$ cat src/rtl/otf_pkg.sv
// otf_pkg: shared state encoding, digit helpers and parameter limits
// for the on-the-fly quotient converter.
package otf_pkg;
   typedef enum logic [1:0] {IDLE = 2'd0, CONV = 2'd1, DONE = 2'd2} otf_state_t;
   localparam int RADIX_LOG2_MIN = 1;
   localparam int RADIX_LOG2_MAX = 3;
   localparam int DIGIT_W_MAX = 8;
   function automatic int otf_out_w(input int radix_log2, input int ndigits);
      return radix_log2 * ndigits;
   endfunction
   function automatic logic [DIGIT_W_MAX-1:0] digit_abs(input logic signed [DIGIT_W_MAX-1:0] d);
      return d[DIGIT_W_MAX-1] ? -d : d;
   endfunction
   function automatic bit otf_params_ok(input int radix_log2, input int maxdigit, input int digit_w,
                                        input int ndigits, input int out_w);
      return radix_log2 >= RADIX_LOG2_MIN && radix_log2 <= RADIX_LOG2_MAX &&
             maxdigit >= 1 && maxdigit <= (1 << radix_log2) - 1 &&
             digit_w >= 2 && digit_w <= DIGIT_W_MAX && ndigits >= 2 &&
             out_w == otf_out_w(radix_log2, ndigits);
   endfunction
endpackage

$ cat src/rtl/otf_append.sv
// otf_append: next Q / QM values after appending one signed radix-2^k digit.
module otf_append
   import otf_pkg::*;
#(
   parameter int RADIX_LOG2 = 2,
   parameter int DIGIT_W = 3,
   parameter int OUT_W = 24
) (
   input  logic signed [DIGIT_W-1:0] q,
   input  logic [OUT_W-1:0]          q_reg,
   input  logic [OUT_W-1:0]          qm_reg,
   output logic [OUT_W-1:0]          q_new,
   output logic [OUT_W-1:0]          qm_new
);
   localparam logic [OUT_W-1:0] RMAX = OUT_W'((1 << RADIX_LOG2) - 1);
   localparam logic [OUT_W-1:0] ONE = OUT_W'(1);
   logic neg, pos;
   logic [OUT_W-1:0] mag, q_ext, lo_q, lo_qm;
   // Negative digits borrow from QM; only strictly positive digits let QM borrow from Q.
   always_comb begin
      neg = q[DIGIT_W-1];
      pos = !neg && (q != '0);
      mag = OUT_W'(digit_abs(DIGIT_W_MAX'(q)));
      q_ext = OUT_W'(q);
      lo_q = neg ? RMAX + ONE - mag : q_ext;
      lo_qm = pos ? q_ext - ONE : RMAX - mag;
      q_new = ((neg ? qm_reg : q_reg) << RADIX_LOG2) | (lo_q & RMAX);
      qm_new = ((pos ? q_reg : qm_reg) << RADIX_LOG2) | (lo_qm & RMAX);
   end
endmodule

$ cat src/rtl/onthefly_conv_param.sv
// onthefly_conv_param: MSD-first on-the-fly conversion of signed redundant
// quotient digits into two's complement, with start/done handshake.
module onthefly_conv_param
   import otf_pkg::*;
#(
   parameter int RADIX_LOG2 = 2,
   parameter int MAXDIGIT = 2,
   parameter int DIGIT_W = 3,
   parameter int NDIGITS = 12,
   parameter int OUT_W = otf_out_w(RADIX_LOG2, NDIGITS)
) (
   input  logic                      CLK,
   input  logic                      nRST,
   input  logic                      CE,
   input  logic                      start,
   input  logic                      din_valid,
   input  logic signed [DIGIT_W-1:0] q,
   input  logic                      rem_neg,
   output logic                      busy,
   output logic                      done,
   output logic                      dig_err,
   output logic [OUT_W-1:0]          q_res,
   output logic [OUT_W-1:0]          qm_res
);
   localparam int CNT_W = $clog2(NDIGITS + 1);
   localparam logic [CNT_W-1:0] LAST = CNT_W'(NDIGITS - 1);
   localparam logic [DIGIT_W_MAX-1:0] MAXD = DIGIT_W_MAX'(MAXDIGIT);

   generate
      if (!otf_params_ok(RADIX_LOG2, MAXDIGIT, DIGIT_W, NDIGITS, OUT_W)) begin : g_bad_params
         $error("onthefly_conv_param: illegal parameter combination");
      end
   endgenerate

   otf_state_t st, st_n;
   logic [CNT_W-1:0] cnt, cnt_n;
   logic [OUT_W-1:0] q_r, qm_r, q_n, qm_n, q_app, qm_app, q_res_n, qm_res_n;
   logic done_n, dig_err_n, legal;

   otf_append #(
      .RADIX_LOG2(RADIX_LOG2),
      .DIGIT_W(DIGIT_W),
      .OUT_W(OUT_W)
   ) u_append (
      .q(q),
      .q_reg(q_r),
      .qm_reg(qm_r),
      .q_new(q_app),
      .qm_new(qm_app)
   );

   assign busy = (st == CONV);

   always_comb begin
      st_n = st;
      cnt_n = cnt;
      q_n = q_r;
      qm_n = qm_r;
      q_res_n = q_res;
      qm_res_n = qm_res;
      done_n = 1'b0;
      dig_err_n = 1'b0;
      legal = digit_abs(DIGIT_W_MAX'(q)) <= MAXD;
      // start wins over any digit presented in the same cycle
      if (start) begin
         st_n = CONV;
         cnt_n = '0;
         q_n = '0;
         qm_n = '1;
      end else if (st == CONV && din_valid) begin
         if (!legal) begin
            dig_err_n = 1'b1;
         end else begin
            q_n = q_app;
            qm_n = qm_app;
            cnt_n = cnt + CNT_W'(1);
            if (cnt == LAST) begin
               st_n = DONE;
               q_res_n = rem_neg ? qm_app : q_app;
               qm_res_n = qm_app;
               done_n = 1'b1;
            end
         end
      end
   end

   always_ff @(posedge CLK or negedge nRST) begin
      if (!nRST) st <= IDLE;
      else if (CE) st <= st_n;
   end

   // QM resets to all-ones so a negative first digit sign-extends correctly
   always_ff @(posedge CLK or negedge nRST) begin
      if (!nRST) begin
         cnt <= '0;
         q_r <= '0;
         qm_r <= '1;
         q_res <= '0;
         qm_res <= '0;
         done <= 1'b0;
         dig_err <= 1'b0;
      end else if (CE) begin
         cnt <= cnt_n;
         q_r <= q_n;
         qm_r <= qm_n;
         q_res <= q_res_n;
         qm_res <= qm_res_n;
         done <= done_n;
         dig_err <= dig_err_n;
      end
   end
endmodule

$ cat config.mk
export PLATFORM = asap7
export DESIGN_NAME = onthefly_conv_param
export DESIGN_NICKNAME = d
export VERILOG_FILES = /design/src/rtl/otf_pkg.sv /design/src/rtl/otf_append.sv /design/src/rtl/onthefly_conv_param.sv
export SDC_FILE = /design/constraint.sdc
export NUM_CORES = 1
export LEC_CHECK = 0
export ABC_AREA = 1
export BUFFER_PORTS_ARGS = -buffer_cell BUFx2_ASAP7_75t_R
export CORE_ASPECT_RATIO = 0.8
export CORE_MARGIN = 1.2
export CORE_UTILIZATION = 65
export CORNER = TC
export DETAILED_ROUTE_END_ITERATION = 16
export PLACE_DENSITY = 0.94
export SKIP_CTS_REPAIR_TIMING = 1
export SKIP_LAST_GASP = 1
export SYNTH_ARGS = -nofsm -noshare
export SYNTH_HDL_FRONTEND = slang
export SYNTH_SLANG_ARGS = --single-unit
$ cat constraint.sdc
# times in ps, capacitances in fF
create_clock -name CLK -period 810 [get_ports CLK]
set_input_delay 162 -clock CLK [delete_from_list [all_inputs] [get_ports CLK]]
set_output_delay 162 -clock CLK [all_outputs]
set_load 1 [all_outputs]
Word-level counts from Yosys, hierarchy flattened
Index checks and enable logic that the tools add are counted.
{ "totals": {"ff_bits": 100, "in_bits": 9, "out_inout_bits": 51, "wordCells": 55} }
{ "classes": {"add_sub_neg": 5, "order_cmp": 1, "n_eq_ne": 2, "n_mux": 26, "bitwise_logic": 3, "n_reduce_logical": 10} }
{ "op_table": {"columns": ["operator", "n"], "rows": [
  ["22-bit two-way mux", 8],
  ["24-bit by 2-bit bitwise OR with 24-bit output", 2],
  ["24-bit two-way mux", 1],
  ["2-bit two-way mux", 6],
  ["4-bit two-way mux", 3],
  ["8-bit by 2-bit less-or-equal comparator with 1-bit output (second input constant)", 1],
  ["8-bit two-way mux", 1],
  ["3-bit negator with 8-bit output", 1],
  ["1-bit two-way mux", 7],
  ["2-bit nonzero test", 3],
  ["5-bit AND reduction", 1],
  ["4-bit by 1-bit adder with 4-bit output (second input constant)", 1],
  ["4-bit == test (second input constant)", 1],
  ["4-bit AND reduction", 1],
  ["3-bit AND reduction", 1],
  ["3-bit nonzero test", 1],
  ["2-bit by 1-bit == test with 1-bit output (second input constant)", 1],
  ["1-bit logical AND", 2],
  ["1-bit by 2-bit subtractor with 2-bit output (first input constant)", 1],
  ["2-bit subtractor (first input constant)", 1],
  ["2-bit subtractor (second input constant)", 1],
  ["1-bit zero test", 1],
  ["1-bit NOT", 1]
]} }

Longest topological paths before layout
Gate-level depths: netlist of run 1.
{ "logic_depth": {"word_depth": 8, "mapped_depth": 9, "depth_no_buf": 8} }

Modules after synthesis
Synthesis of run 1 repeated with hierarchy kept, for this count alone.
{ "hier_totals": {"cells_unflattened": 648, "area_unflattened_um2": 88.894} }
{ "by_module_without_submodules": {"columns": ["module", "n_inst", "cells_per_inst", "area_per_inst_um2", "seq_area_each_um2"], "rows": [
  ["onthefly_conv_param", 1, 520, 77.055, 39.424],
  ["otf_append", 1, 128, 11.839, 0.000]
]} }

Worst setup path before layout of run 1
OpenSTA, ideal clock, no wires.
{ "synth_path": {"kind": "input to register", "start": "input port q[2]", "end": "register qm_r[13]", "setup_time_ps": 28.1, "arrival_ps": 327.9, "required_time_ps": 781.9, "slack_ps": 454.1, "cell_stages": 9, "path_buffers": 3, "cell_sequence": "BUFx3 NAND2x2 INVx1 NOR2x1 OAI21x1 NAND2x1 BUFx4f BUFx6f AOI22x1"} }
{ "synth_via": {"elab_chain_cells": 7, "word_cells_on_any_way": 13, "cone_classes": "add/sub (1); order compare (1); mux (5); bitwise (1); reduce/logical (5)"} }
{ "synth_rtl": {"columns": ["item", "line", "source"], "rows": [
  ["start, declared", "onthefly_conv_param.sv:17", "input logic signed [DIGIT_W-1:0] q,"],
  ["parallel branches: the longest is 7 deep, another holds 3-bit negator with 8-bit output", null, null],
  ["end signal, assigned", "onthefly_conv_param.sv:105", "qm_r <= qm_n;"],
  ["end, declared", "onthefly_conv_param.sv:37", "logic [OUT_W-1:0] q_r, qm_r, q_n, qm_n, q_app, qm_app, q_res_n, qm_res_n;"]
]} }
Several ways; the timed one is not identified. The select of a mux whose other input is x is not followed.
A chain may end at the register's enable or synchronous reset.

Worst setup path after layout of run 1
{ "layout_path": {"start": "input port q[2]", "end": "register q_r[1]"} }
{ "layout_via": {"elab_chain_cells": 7, "word_cells_on_any_way": 11, "cone_classes": "add/sub (2); order compare (1); mux (5); bitwise (1); reduce/logical (2)"} }
{ "layout_rtl": {"columns": ["item", "line", "source"], "rows": [
  ["parallel branches: the longest is 7 deep, another holds 3-bit negator with 8-bit output", null, null],
  ["end signal, assigned", "onthefly_conv_param.sv:104", "q_r <= q_n;"],
  ["end, declared", "onthefly_conv_param.sv:37", null]
]} }
Several ways; the timed one is not identified. The select of a mux whose other input is x is not followed.

==> metrics.md, run 1 <==
| Metric | Value |
|---|---|
| Global-route wire length before repair | `about 2.5 mm` |
| Max Cap Viol | `0` |
| Post-synth top flop | `DFFASRHQNx1` |
| Logic gate share of total power | `between 20% and 30%` |
| CP Launch Type | `primary input` |
| H-tree depth | `3` |
| Initial Util | `66.8%` |
| R2R Setup Slk | `approximately 400 ps` |
| Max transition margin | `around a quarter` |
| Final std cells w/o fill | `around 800` |
| Diodes inserted | `0` |
| 1st-pass router iterations | `4` |
| Chip height | `~13 µm` |
| CTS tree | `built` |
| Peak Freq | `around 1800 MHz` |
| Hold Path Class | `register to register` |
| Initial drt markers | `~180` |
| Seq/Total Area, Yosys | `44.6%` |
| P&R area growth vs syn | `10.8%` |
| NetSw | `slightly above 0.1 mW` |
| Commonest non-fill, non-tap cells in the layout | `AOI21x1 (119), INVx1 (109), DFFASRHQNx1 (100), TIEHIx1 (100), OAI21x1 (73)` |
| Ports | `60` |
| CTS Buffer Depth | `2` |
| Root buf cell | `BUFx4` |
| Crit-path max cell delay | `roughly 94 ps` |
| Number of global-route vias before repair | `approximately 5400` |
| Total CTS buffers | `9` |
| DR vias | `5682` |
| Yosys warns | `1` |
| Worst endpoint required time | `871 ps` |
| Final Skew | `around 5 ps` |
| Total power | `0.265 mW` |
| Mean post-synth cell area | `around 0.14 µm²` |
| Least-Margin Pin Slew | `~240 ps` |
| Post-DRT Antenna Nets | `0` |
| Inst Count DP | `between 700 and 800` |
| DP HPWL | `1.08 mm` |
| Critical-path cell list | `BUFx2 -> BUFx3 -> OAI21x1 -> NAND2x2 -> INVx2 -> NAND2x1 -> OAI21x1` |
| Gr ovfl total | `0` |
| Worst Hold Path EP | `done` |
| Most common cell after layout, fill and taps aside | `AOI21x1` |
| Cell Area, Synth | `between 80 and 90 µm²` |
| Setup TNS | `0 ps` |
| HP Start | `done` |
| Setup CP Type | `primary input to register` |
| Hold depth | `1` |
| Core area | `roughly 130 µm²` |
| Synth area leaders | `DFFASRHQNx1 (45%), AOI21x1 (16%), OAI21x1 (10%)` |
| Clk pin slew, worst setup/hold paths | `28 ps` |
| Final setup viols | `0` |
| Unrepaired setup endpoints after global routing | `no` |
| Rows | `37` |
| Pint | `about 0.16 mW` |
| DRC | `0` |
| Post-synth top area share | `about 45%` |
| Pwr Density | `roughly 2800 nW/µm²` |
| Clock network fraction of design power | `32.9%` |
| Most common cell on crit path | `OAI21x1` |
| Skew-Pair Late Insertion Delay | `between 60 and 70 ps` |
| Final wirelength | `about 1.5 mm` |
| Fin. Hold Viols | `0` |
| Largest net degree at the start of global routing | `just over 60` |
| Share of cells above drive strength 1 | `15.9%` |
| Hold Slack | `56.5 ps` |
| Num Clock Sinks | `100` |
| Post-synthesis register bit count | `100` |
| Worst-path fanout max | `35` |
| Routed WL per cell | `1.86 µm` |
| Post-Syn Instances | `599` |
| FILL cells | `632` |
| Die Wd | `15.2 µm` |
| RR Startpoint | `cnt[2]` |
| Fin crit share | `69.6%` |
| Synth async-reset ratio | `100%` |
| Nets | `about 740` |
| Worst ir drop on vdd | `0.912 mV` |
| Port Buffers | `59` |
| Final Util | `about three quarters` |
| Final Max Tran Viols | `0` |
| Worst path arrival time | `~620 ps` |
| Sw frac | `between 30% and 40%` |
| Cell taking the most area after synthesis | `DFFASRHQNx1` |
| Via/cell ratio | `7.02` |
| CP max stage cell | `INVx2` |
| Worst setup EP type | `register` |
| Sequential power share | `a little over two fifths` |
| Total GRT Usage | `between 10% and 20%` |
| Status | `finished clean` |
| GPL Wtd Cong | `approximately 0.55` |
| Leakage | `between 60 and 70 nW` |
| Synth cell types | `27` |
| Die Area | `around 190 µm²` |
| R2R depth | `7` |
| Minimum clock period | `roughly 560 ps` |
| R2R Path End | `qm_res[9]` |
-- how the worst max path moves through the flow --
stage / start / end / slack, ps
after floorplan: q[2] / qm_r[13] / 454
after global placement: q[2] / cnt[3] / 208
after detailed placement: q[2] / q_r[1] / 191
after CTS: q[2] / q_r[1] / 262
after global routing: q[2] / cnt[3] / 238
final: q[2] / q_r[1] / 246
-- through the flow --
step / worst slack, ps / instance area [µm²]
floorplan: 454 / 89.4
global placement: 208 / 92.4
detailed placement: 191 / 92.4
CTS: 262 / 94.2
global route: 238 / 94.2
finish: 246 / 94.2
-- power by group through the flow --
stage,registers (mW),clock network [mW],logic [mW]
finish,0.112,0.0869,0.0660
detailed placement,0.115,0,0.0657
CTS,0.112,0.0872,0.0657
global route,0.112,0.0917,0.0695
floorplan,0.114,0,0.0567
global placement,0.115,0,0.0641
-- state kept, by name, summed over array words and instances, names as in the netlist --
name / cells
q_res: 24
qm_res: 24
q_r: 22
qm_r: 22
cnt: 4
st: 2
dig_err: 1
done: 1
-- cells in the mapped netlist (2+ instances only) --
cell type,instances
AO21x1,24
AOI21x1,119
AOI22x1,21
BUFx2,25
BUFx3,10
BUFx4f,2
BUFx6f,8
DFFASRHQNx1,100
INVx1,109
INVx2,2
NAND2x1,32
NAND2x2,3
NOR2x1,35
NOR2x2,3
OA21x2,21
OAI21x1,73
XOR2x2,2
-- final cells by class --
| cell class | count | area (µm²) | share of cell area, % |
|---|---|---|---|
| multi-input cells | 342 | 38.1 | 40.5 |
| clock inverters | 4 | 0.350 | 0.371 |
| clock buffers | 12 | 1.50 | 1.59 |
| well taps | 74 | 2.16 | 2.29 |
| flip-flops and latches | 100 | 37.9 | 40.2 |
| inverters | 111 | 4.88 | 5.18 |
| repair buffers | 66 | 4.93 | 5.23 |
| tie cells | 100 | 4.37 | 4.64 |
-- routing by layer --
layer	track usage, %	wire [µm]	share of wire, %
M2	23.8	534	35
M6	0	0	0
M4	3.35	196	13
M5	2.40	30	2.0
M3	19.8	744	49
M7	0	0	0
-- kinds of logic after synthesis --
group,Yosys count,synth area share [%]
compound gates,260,35.3
other cells,1,0.0514
simple gates,79,9.01
buf+inv,156,10.6
flops,100,44.6
xor+xnor,3,0.566
-- critical path, delay by kind of cell --
family	cells	cell delay [ps]
and+or+nand+nor	2	119
buffers and inverters	3	258
AOI/OAI and AO/OA	2	55
Power figures use the tool's default switching activity.
==> inputs of run 2 (changes only) <==
--- a/config.mk
+++ b/config.mk
@@ -9,10 +9,10 @@
 export BUFFER_PORTS_ARGS = -buffer_cell BUFx2_ASAP7_75t_R
 export CORE_ASPECT_RATIO = 0.8
 export CORE_MARGIN = 1.2
-export CORE_UTILIZATION = 65
+export CORE_UTILIZATION = 54
 export CORNER = TC
 export DETAILED_ROUTE_END_ITERATION = 16
-export PLACE_DENSITY = 0.94
+export PLACE_DENSITY = 0.84
 export SKIP_CTS_REPAIR_TIMING = 1
 export SKIP_LAST_GASP = 1
 export SYNTH_ARGS = -nofsm -noshare
==> constraint.sdc (replaced) <==
# times in ps, capacitances in fF
create_clock -name CLK -period 490 [get_ports CLK]
set_input_delay 98 -clock CLK [delete_from_list [all_inputs] [get_ports CLK]]
set_output_delay 98 -clock CLK [all_outputs]
set_load 1 [all_outputs]
==> run 2 against run 1 <==
  * Count of clock-buffer cells in the layout fell by 1
  * Final area rose by 1.2%
  * Total power rose by 63%
  * First-iteration DRC count fell by 57%
  * Sequential share of layout area fell by 0.46 points
  * Hold slack got worse by 6.3 ps
  * Routed wire length rose by 4.9%
  * Global-route usage fell by 1.1 points
  * Die area rose by 17%
  * Clock skew rose by 0.14 ps
  * Worst setup slack got worse by 79 ps
  * Register-to-register slack got worse by 230 ps
  * Critical path type unchanged
  * Largest cell class unchanged
  * Largest power group unchanged
==> metrics.md, run 2 (synthesis results as in run 1) <==
| Metric | Value |
|---|---|
| Clk pin slew, worst setup/hold paths | `30 ps (+2 ps)` |
| Skew-Pair Late Insertion Delay | `68 ps (about the same)` |
| FILL cells | `777 (+23%)` |
| Leakage | `65.8 nW (+2.4%)` |
| DR vias | `5708 (+0.46%)` |
| Gr ovfl total | `0 (unchanged)` |
| Nets | `747 (+1.1%)` |
| Final Skew | `5.07 ps (+0.144 ps)` |
| Inst Count DP | `809 (+2.0%)` |
| Most common cell after layout, fill and taps aside | `AOI21x1` |
| Worst endpoint required time | `537 ps (-334 ps)` |
| Minimum clock period | `around 320 ps` |
| Chip height | `13.6 µm (+7.9%)` |
| Initial drt markers | `76 (-57%)` |
| Share of cells above drive strength 1 | `16.8% (+0.91 points)` |
| Least-Margin Pin Slew | `229 ps (-16.0 ps)` |
| DRC | `0 (unchanged)` |
| Post-DRT Antenna Nets | `0 (unchanged)` |
| WL M3 | `762 µm (+2.4%)` |
| Unrepaired setup endpoints after global routing | `no` |
| Initial Util | `54.9% (-12 points)` |
| Worst-path fanout max | `49 (+40%)` |
| Hold Slack | `50.1 ps (-6.31 ps)` |
| Root buf cell | `BUFx4` |
| 1st-pass router iterations | `3 (-1)` |
| Pwr Density | `4540 nW/µm² (+62%)` |
| Total power | `0.432 mW (+63%)` |
| Setup TNS | `0 ps (unchanged)` |
| H-tree depth | `3 (unchanged)` |
| Setup CP Type | `primary input to register` |
| Routed length on M4 | `173 µm (-12%)` |
| Peak Freq | `3100 MHz` |
| Total CTS buffers | `9 (unchanged)` |
| Worst setup EP type | `register` |
| Max transition margin | `28.5% (+5.0 points)` |
| Number of global-route vias before repair | `5378 (+0.45%)` |
| Diodes inserted | `0 (unchanged)` |
| CTS Buffer Depth | `2 (unchanged)` |
| Final std cells w/o fill | `825 (+2.0%)` |
| Rows | `41 (+11%)` |
| Final Max Tran Viols | `0 (unchanged)` |
| Largest registers | `q_res (24), qm_res (24)` |
| Num Clock Sinks | `100 (unchanged)` |
| GPL Wtd Cong | `0.540 (-1.5%)` |
| Fin. Hold Viols | `0 (unchanged)` |
| WL M2 | `610 µm (+14%)` |
| Worst ir drop on vdd | `2.31 mV (+150%)` |
| P&R area growth vs syn | `12.1%` |
| Die Wd | `16.4 µm (+8.2%)` |
| Port Buffers | `59 (unchanged)` |
| Routed WL per cell | `1.91 µm (+2.9%)` |
| Final setup viols | `0 (unchanged)` |
| Commonest non-fill, non-tap cells in the layout | `AOI21x1 (119), INVx1 (109), DFFASRHQNx1 (100), TIEHIx1 (100), OAI21x1 (73)` |
| Core area | `155 µm² (+22%)` |
| Final wirelength | `1.58 mm (+4.9%)` |
| CP Launch Type | `primary input` |
| Hold Path Class | `primary input to asynchronous set/reset pin` |
| Largest net degree at the start of global routing | `66 (+6.5%)` |
| Ports | `60 (unchanged)` |
| Die Area | `224 µm² (+17%)` |
| CTS tree | `built` |
| Total GRT Usage | `8.96% (-1.1 points)` |
| DP HPWL | `1.15 mm (+6.2%)` |
| Worst path arrival time | `369 ps (-255 ps)` |
| Global-route wire length before repair | `2.60 mm (+2.5%)` |
| Status | `finished clean` |
| Fin crit share | `between 60 and 70%` |
| Max Cap Viol | `0 (unchanged)` |
| Via/cell ratio | `6.92 (-1.5%)` |
run 2: cell count changes in the layout (fill, tap and decap cells not counted):
cell    change
INVx4       -2
BUFx6f      +5
BUFx8       -1
BUFx3       +3
INVx3       +3
run 2: layout make-up:
cell class	instances	area (µm²)	share of cell area [%]
Tie cell	100	4.37	4.59
Timing Repair Buffer	74	5.92	6.21
Inverter	111	4.88	5.12
Clock inverter	5	0.394	0.413
Tap cell	82	2.39	2.51
Clock buffer	11	1.33	1.39
Multi-Input combinational cell	342	38.1	40.0
Sequential cell	100	37.9	39.8
run 2: per-layer routing:
metal | GRT usage [%] | vias to the layer above | share of wire [%]
M7 | 0 | - | 0
M2 | 21.7 | 3194 | 39
M6 | 0 | 0 | 0
M4 | 2.76 | 38 | 11
M5 | 1.86 | 0 | 2.1
M1 | - | 2108 | -
M3 | 17.6 | 368 | 48
run 2: final timing paths:
check / startpoint / end / slack, ps / depth (start not counted)
worst min register to register: qm_r[2] / qm_r[2] / 56 / 1
min in group CLK: q[0] / qm_res[0] / 51 / 2
worst min-delay path: nRST / qm_res[19] / 50 / 1
worst max-delay path: CE / qm_res[11] / 168 / 6
max in group asynchronous: nRST / qm_r[19] / 311 / 2
worst max register to register: st[1] / cnt[2] / 171 / 8
run 2: power by group:
part	switching (mW)	internal [mW]	leakage (nW)
combinational	0.0741	0.0367	47.9
clock	0.0823	0.0548	2.12
sequential	0.0116	0.173	15.8
total	0.168	0.264	65.8
run 2: critical path, cell delays in order:
cell and delay [ps]:
BUFx2 50, INVx2 24, NOR2x1 18, BUFx3 90
AOI21x1 35, AOI21x1 20
run 2: metrics by stage:
stage,worst slack (ps),cell area (µm²),util (%)
2_1_floorplan,198,89.4,-
3_3_place_gp,108,93.6,60.5
3_5_place_dp,103,93.6,60.5
4_1_cts,172,95.3,61.6
5_1_grt,162,95.3,61.6
6_report,168,95.3,61.6
==> inputs of run 3 (changes only) <==
--- a/config.mk
+++ b/config.mk
@@ -5,7 +5,7 @@
 export SDC_FILE = /design/constraint.sdc
 export NUM_CORES = 1
 export LEC_CHECK = 0
-export ABC_AREA = 1
+export ABC_AREA = 0
 export BUFFER_PORTS_ARGS = -buffer_cell BUFx2_ASAP7_75t_R
 export CORE_ASPECT_RATIO = 0.8
 export CORE_MARGIN = 1.2
==> constraint.sdc (replaced) <==
# times in ps, capacitances in fF
create_clock -name CLK -period 270 [get_ports CLK]
set_input_delay 54 -clock CLK [delete_from_list [all_inputs] [get_ports CLK]]
set_output_delay 54 -clock CLK [all_outputs]
set_load 1 [all_outputs]
==> run 3 against run 2 <==
  * The flow now finishes with violations (negative setup slack)
  * Synthesized area fell by 8.5%
  * Final area fell by 2.0%
  * Register-to-register slack got worse by 170 ps
  * Count of clock-buffer cells in the layout rose by 1
  * Sequential share of layout area rose by 0.81 points
  * Clock skew rose by 0.13 ps
  * Worst setup slack got worse by 170 ps
  * Non-clock buffer count rose by 38
  * Critical path depth did not move
  * Critical endpoint is now q_res[8]
==> metrics.md, run 3 <==
| Metric | Value |
|---|---|
| Cell Area, Synth | `77.9 µm² (-8.5%)` |
| Nets | `726 (-2.8%)` |
| Seq/Total Area, Yosys | `48.7% (+4.1 points)` |
| Worst path arrival time | `320 ps (-49 ps)` |
| Pint | `0.561 mW (+110%)` |
| Least-Margin Pin Slew | `80.4 ps (-148 ps)` |
| Initial drt markers | `176 (+130%)` |
| Largest registers | `q_res (24), qm_res (24)` |
| H-tree depth | `3 (unchanged)` |
| Top cells by count, synth | `DFFASRHQNx1 (100), INVx1 (81), OA21x2 (70), AO21x1 (51), AOI21x1 (47)` |
| Die Wd | `15.8 µm (-3.7%)` |
| Max transition margin | `74.9% (+46 points)` |
| Leakage | `77.6 nW (+18%)` |
| GPL Wtd Cong | `0.558 (+3.4%)` |
| Synth async-reset ratio | `100% (unchanged)` |
| Via/cell ratio | `7.10 (+2.6%)` |
| Chip height | `13.1 µm (-3.6%)` |
| RR Startpoint | `st[0]` |
| Worst setup path start | `st[0]` |
| Largest net degree at the start of global routing | `40 (-39%)` |
| Clk pin slew, worst setup/hold paths | `30 ps (about the same)` |
| DR vias | `5678 (-0.53%)` |
| Pwr Density | `8900 nW/µm² (+96%)` |
| Worst-path fanout max | `14 (-71%)` |
| Synth cell types | `29 (+7.4%)` |
| Gr ovfl total | `0 (unchanged)` |
| Post-synthesis register bit count | `100 (unchanged)` |
| Fin crit share | `100%` |
| Port Buffers | `59 (unchanged)` |
| Synth area leaders | `DFFASRHQNx1 (49%), OA21x2 (9.2%), AOI21x1 (7.0%)` |
| CP max stage cell | `DFFASRHQNx1` |
| Clock network fraction of design power | `31.8% (about the same)` |
| Unrepaired setup endpoints after global routing | `yes` |
| CTS tree | `built` |
| R2R depth | `6 (-2)` |
| Yosys warns | `1 (unchanged)` |
| Crit-path max cell delay | `66 ps (-24 ps)` |
| Setup WS post-layout | `-0.763 ps (-168 ps)` |
| Total GRT Usage | `9.55% (+0.59 points)` |
| Sw frac | `32.5% (-6.4 points)` |
| CP Launch Type | `register` |
| Cell taking the most area after synthesis | `DFFASRHQNx1` |
| Sequential power share | `46.4% (+3.7 points)` |
| Mean post-synth cell area | `0.145 µm² (+2.1%)` |
| NetSw | `0.270 mW (+61%)` |
| Post-synth top area share | `48.7% (+4.1 points)` |
| Total CTS buffers | `9 (unchanged)` |
| Logic gate share of total power | `21.7% (-3.9 points)` |
| DP HPWL | `1.16 mm (+1.3%)` |
| Global-route wire length before repair | `2.60 mm (-0.27%)` |
| Fin. Hold Viols | `0 (unchanged)` |
| Pre-CTS WS | `-19.3 ps (-122 ps)` |
| DRC | `0 (unchanged)` |
| Final setup viols | `1 (+1)` |
| Final Max Tran Viols | `0 (unchanged)` |
| Die Area | `208 µm² (-7.1%)` |
| Final Skew | `5.20 ps (+0.131 ps)` |
| Rows | `39 (-4.9%)` |
| 1st-pass router iterations | `4 (+1)` |
| Most frequent cell after synthesis | `DFFASRHQNx1` |
| Initial Util | `55.4% (+0.49 points)` |
| Worst endpoint required time | `319 ps (-217 ps)` |
| Commonest non-fill, non-tap cells in the layout | `DFFASRHQNx1 (100), TIEHIx1 (100), INVx1 (81)` |
| Routed WL per cell | `2.02 µm (+5.4%)` |
| Core area | `140 µm² (-9.3%)` |
| Post-Syn Instances | `537 (-10%)` |
| Hold Path Class | `primary input to asynchronous set/reset pin` |
| Status | `complete, but fails checks` |
| Root buf cell | `BUFx4` |
| Setup CP Type | `register to register` |
| Worst ir drop on vdd | `3.05 mV (+32%)` |
| Skew-Pair Late Insertion Delay | `69 ps (about the same)` |
| Final wirelength | `1.61 mm (+2.2%)` |
| Post-DRT Antenna Nets | `0 (unchanged)` |
| Diodes inserted | `0 (unchanged)` |
| Number of global-route vias before repair | `5187 (-3.6%)` |
| Post-synth top flop | `DFFASRHQNx1` |
| Ports | `60 (unchanged)` |
| Num Clock Sinks | `100 (unchanged)` |
| Critical-path cell list | `BUFx3 -> OR5x1 -> OR3x2 -> BUFx6f -> OA21x2 -> AOI21x1` |
| Worst setup EP type | `register` |
| Max Cap Viol | `0 (unchanged)` |
| Peak Freq | `3690 MHz` |
| Share of cells above drive strength 1 | `29.6% (+13 points)` |
| P&R area growth vs syn | `20.0%` |
| CTS Buffer Depth | `2 (unchanged)` |
| Hold Slack | `11.6 ps (-38.5 ps)` |
| Minimum clock period | `about 270 ps` |
| Failing checks | `negative setup slack` |
==> run 3: cell count changes after synthesis, sizes merged, moves of 7 or more <==
cell / change
AOI21: -72
OR3: +7
AO21: +27
OA21: +49
OAI21: -73
NAND2: -8
NOR2: -15
INV: -28
AO22: +23
AND3: +26
==> run 3: final timing paths <==
path	end	slack [ps]
min in group CLK	cnt[1]	21
max in group asynchronous	qm_res[22]	198
worst min-delay path	qm_res[15]	12
worst max-delay path	q_res[8]	-0.8
worst min register to register	qm_res[2]	57
worst max register to register	q_res[8]	-0.8
==> run 3: metrics by stage <==
stage | setup TNS, ps | utilization [%] | instance area, µm² | cells | power (mW)
6_report | -0.763 | 66.5 | 93.4 | 800 | 0.831
5_1_grt | -23.4 | 66.5 | 93.4 | 800 | 0.856
4_1_cts | -365 | 65.9 | 92.6 | 796 | 0.830
3_5_place_dp | -848 | 64.6 | 90.7 | 780 | 0.574
3_3_place_gp | -435 | 64.6 | 90.7 | 780 | 0.571
2_1_floorplan | 0 | - | 82.2 | 636 | 0.529
==> run 3: layout make-up <==
type	count	area, µm²
tap	78	2.27
multi-input combinational	311	32.8
fill	702	47.0
tie	100	4.37
timing repair buffer	112	10.5
sequential	100	37.9
clock buffer	12	1.53
clock inverter	4	0.335
inverter	83	3.69
==> run 3: cell families (layout without fill, tap and decap cells) <==
kind of cell | after synthesis | in the layout | synth area share (%)
compound gates | 214 | 214 | 30.2
buf+inv | 125 | 211 | 9.38
flops | 100 | 100 | 48.7
other cells | 1 | 100 | 0.0562
simple gates | 94 | 94 | 11.0
xor+xnor | 3 | 3 | 0.618
==> run 3: power by group through the flow <==
| stage | combinational (mW) | sequential, mW | clock [mW] |
|---|---|---|---|
| after floorplan | 0.133 | 0.396 | 0 |
| after global placement | 0.174 | 0.397 | 0 |
| after detailed placement | 0.177 | 0.398 | 0 |
| after CTS | 0.177 | 0.386 | 0.267 |
| after global routing | 0.189 | 0.387 | 0.280 |
| final | 0.181 | 0.386 | 0.265 |
==> run 3: critical path: cells and delay by family, from the launching register on <==
family	cells	cell delay, ps
AOI/OAI and AO/OA	2	42
buffers and inverters	2	50
DFF	1	66
and+or+nand+nor	2	89
==> run 3: metal layers <==
layer	up-vias	routed length (µm)	track usage, %
M7	-	0	0
M6	0	0	0
M5	0	29	1.92
M4	49	208	3.02
M3	432	791	18.4
M2	3139	585	23.6
M1	2058	-	-
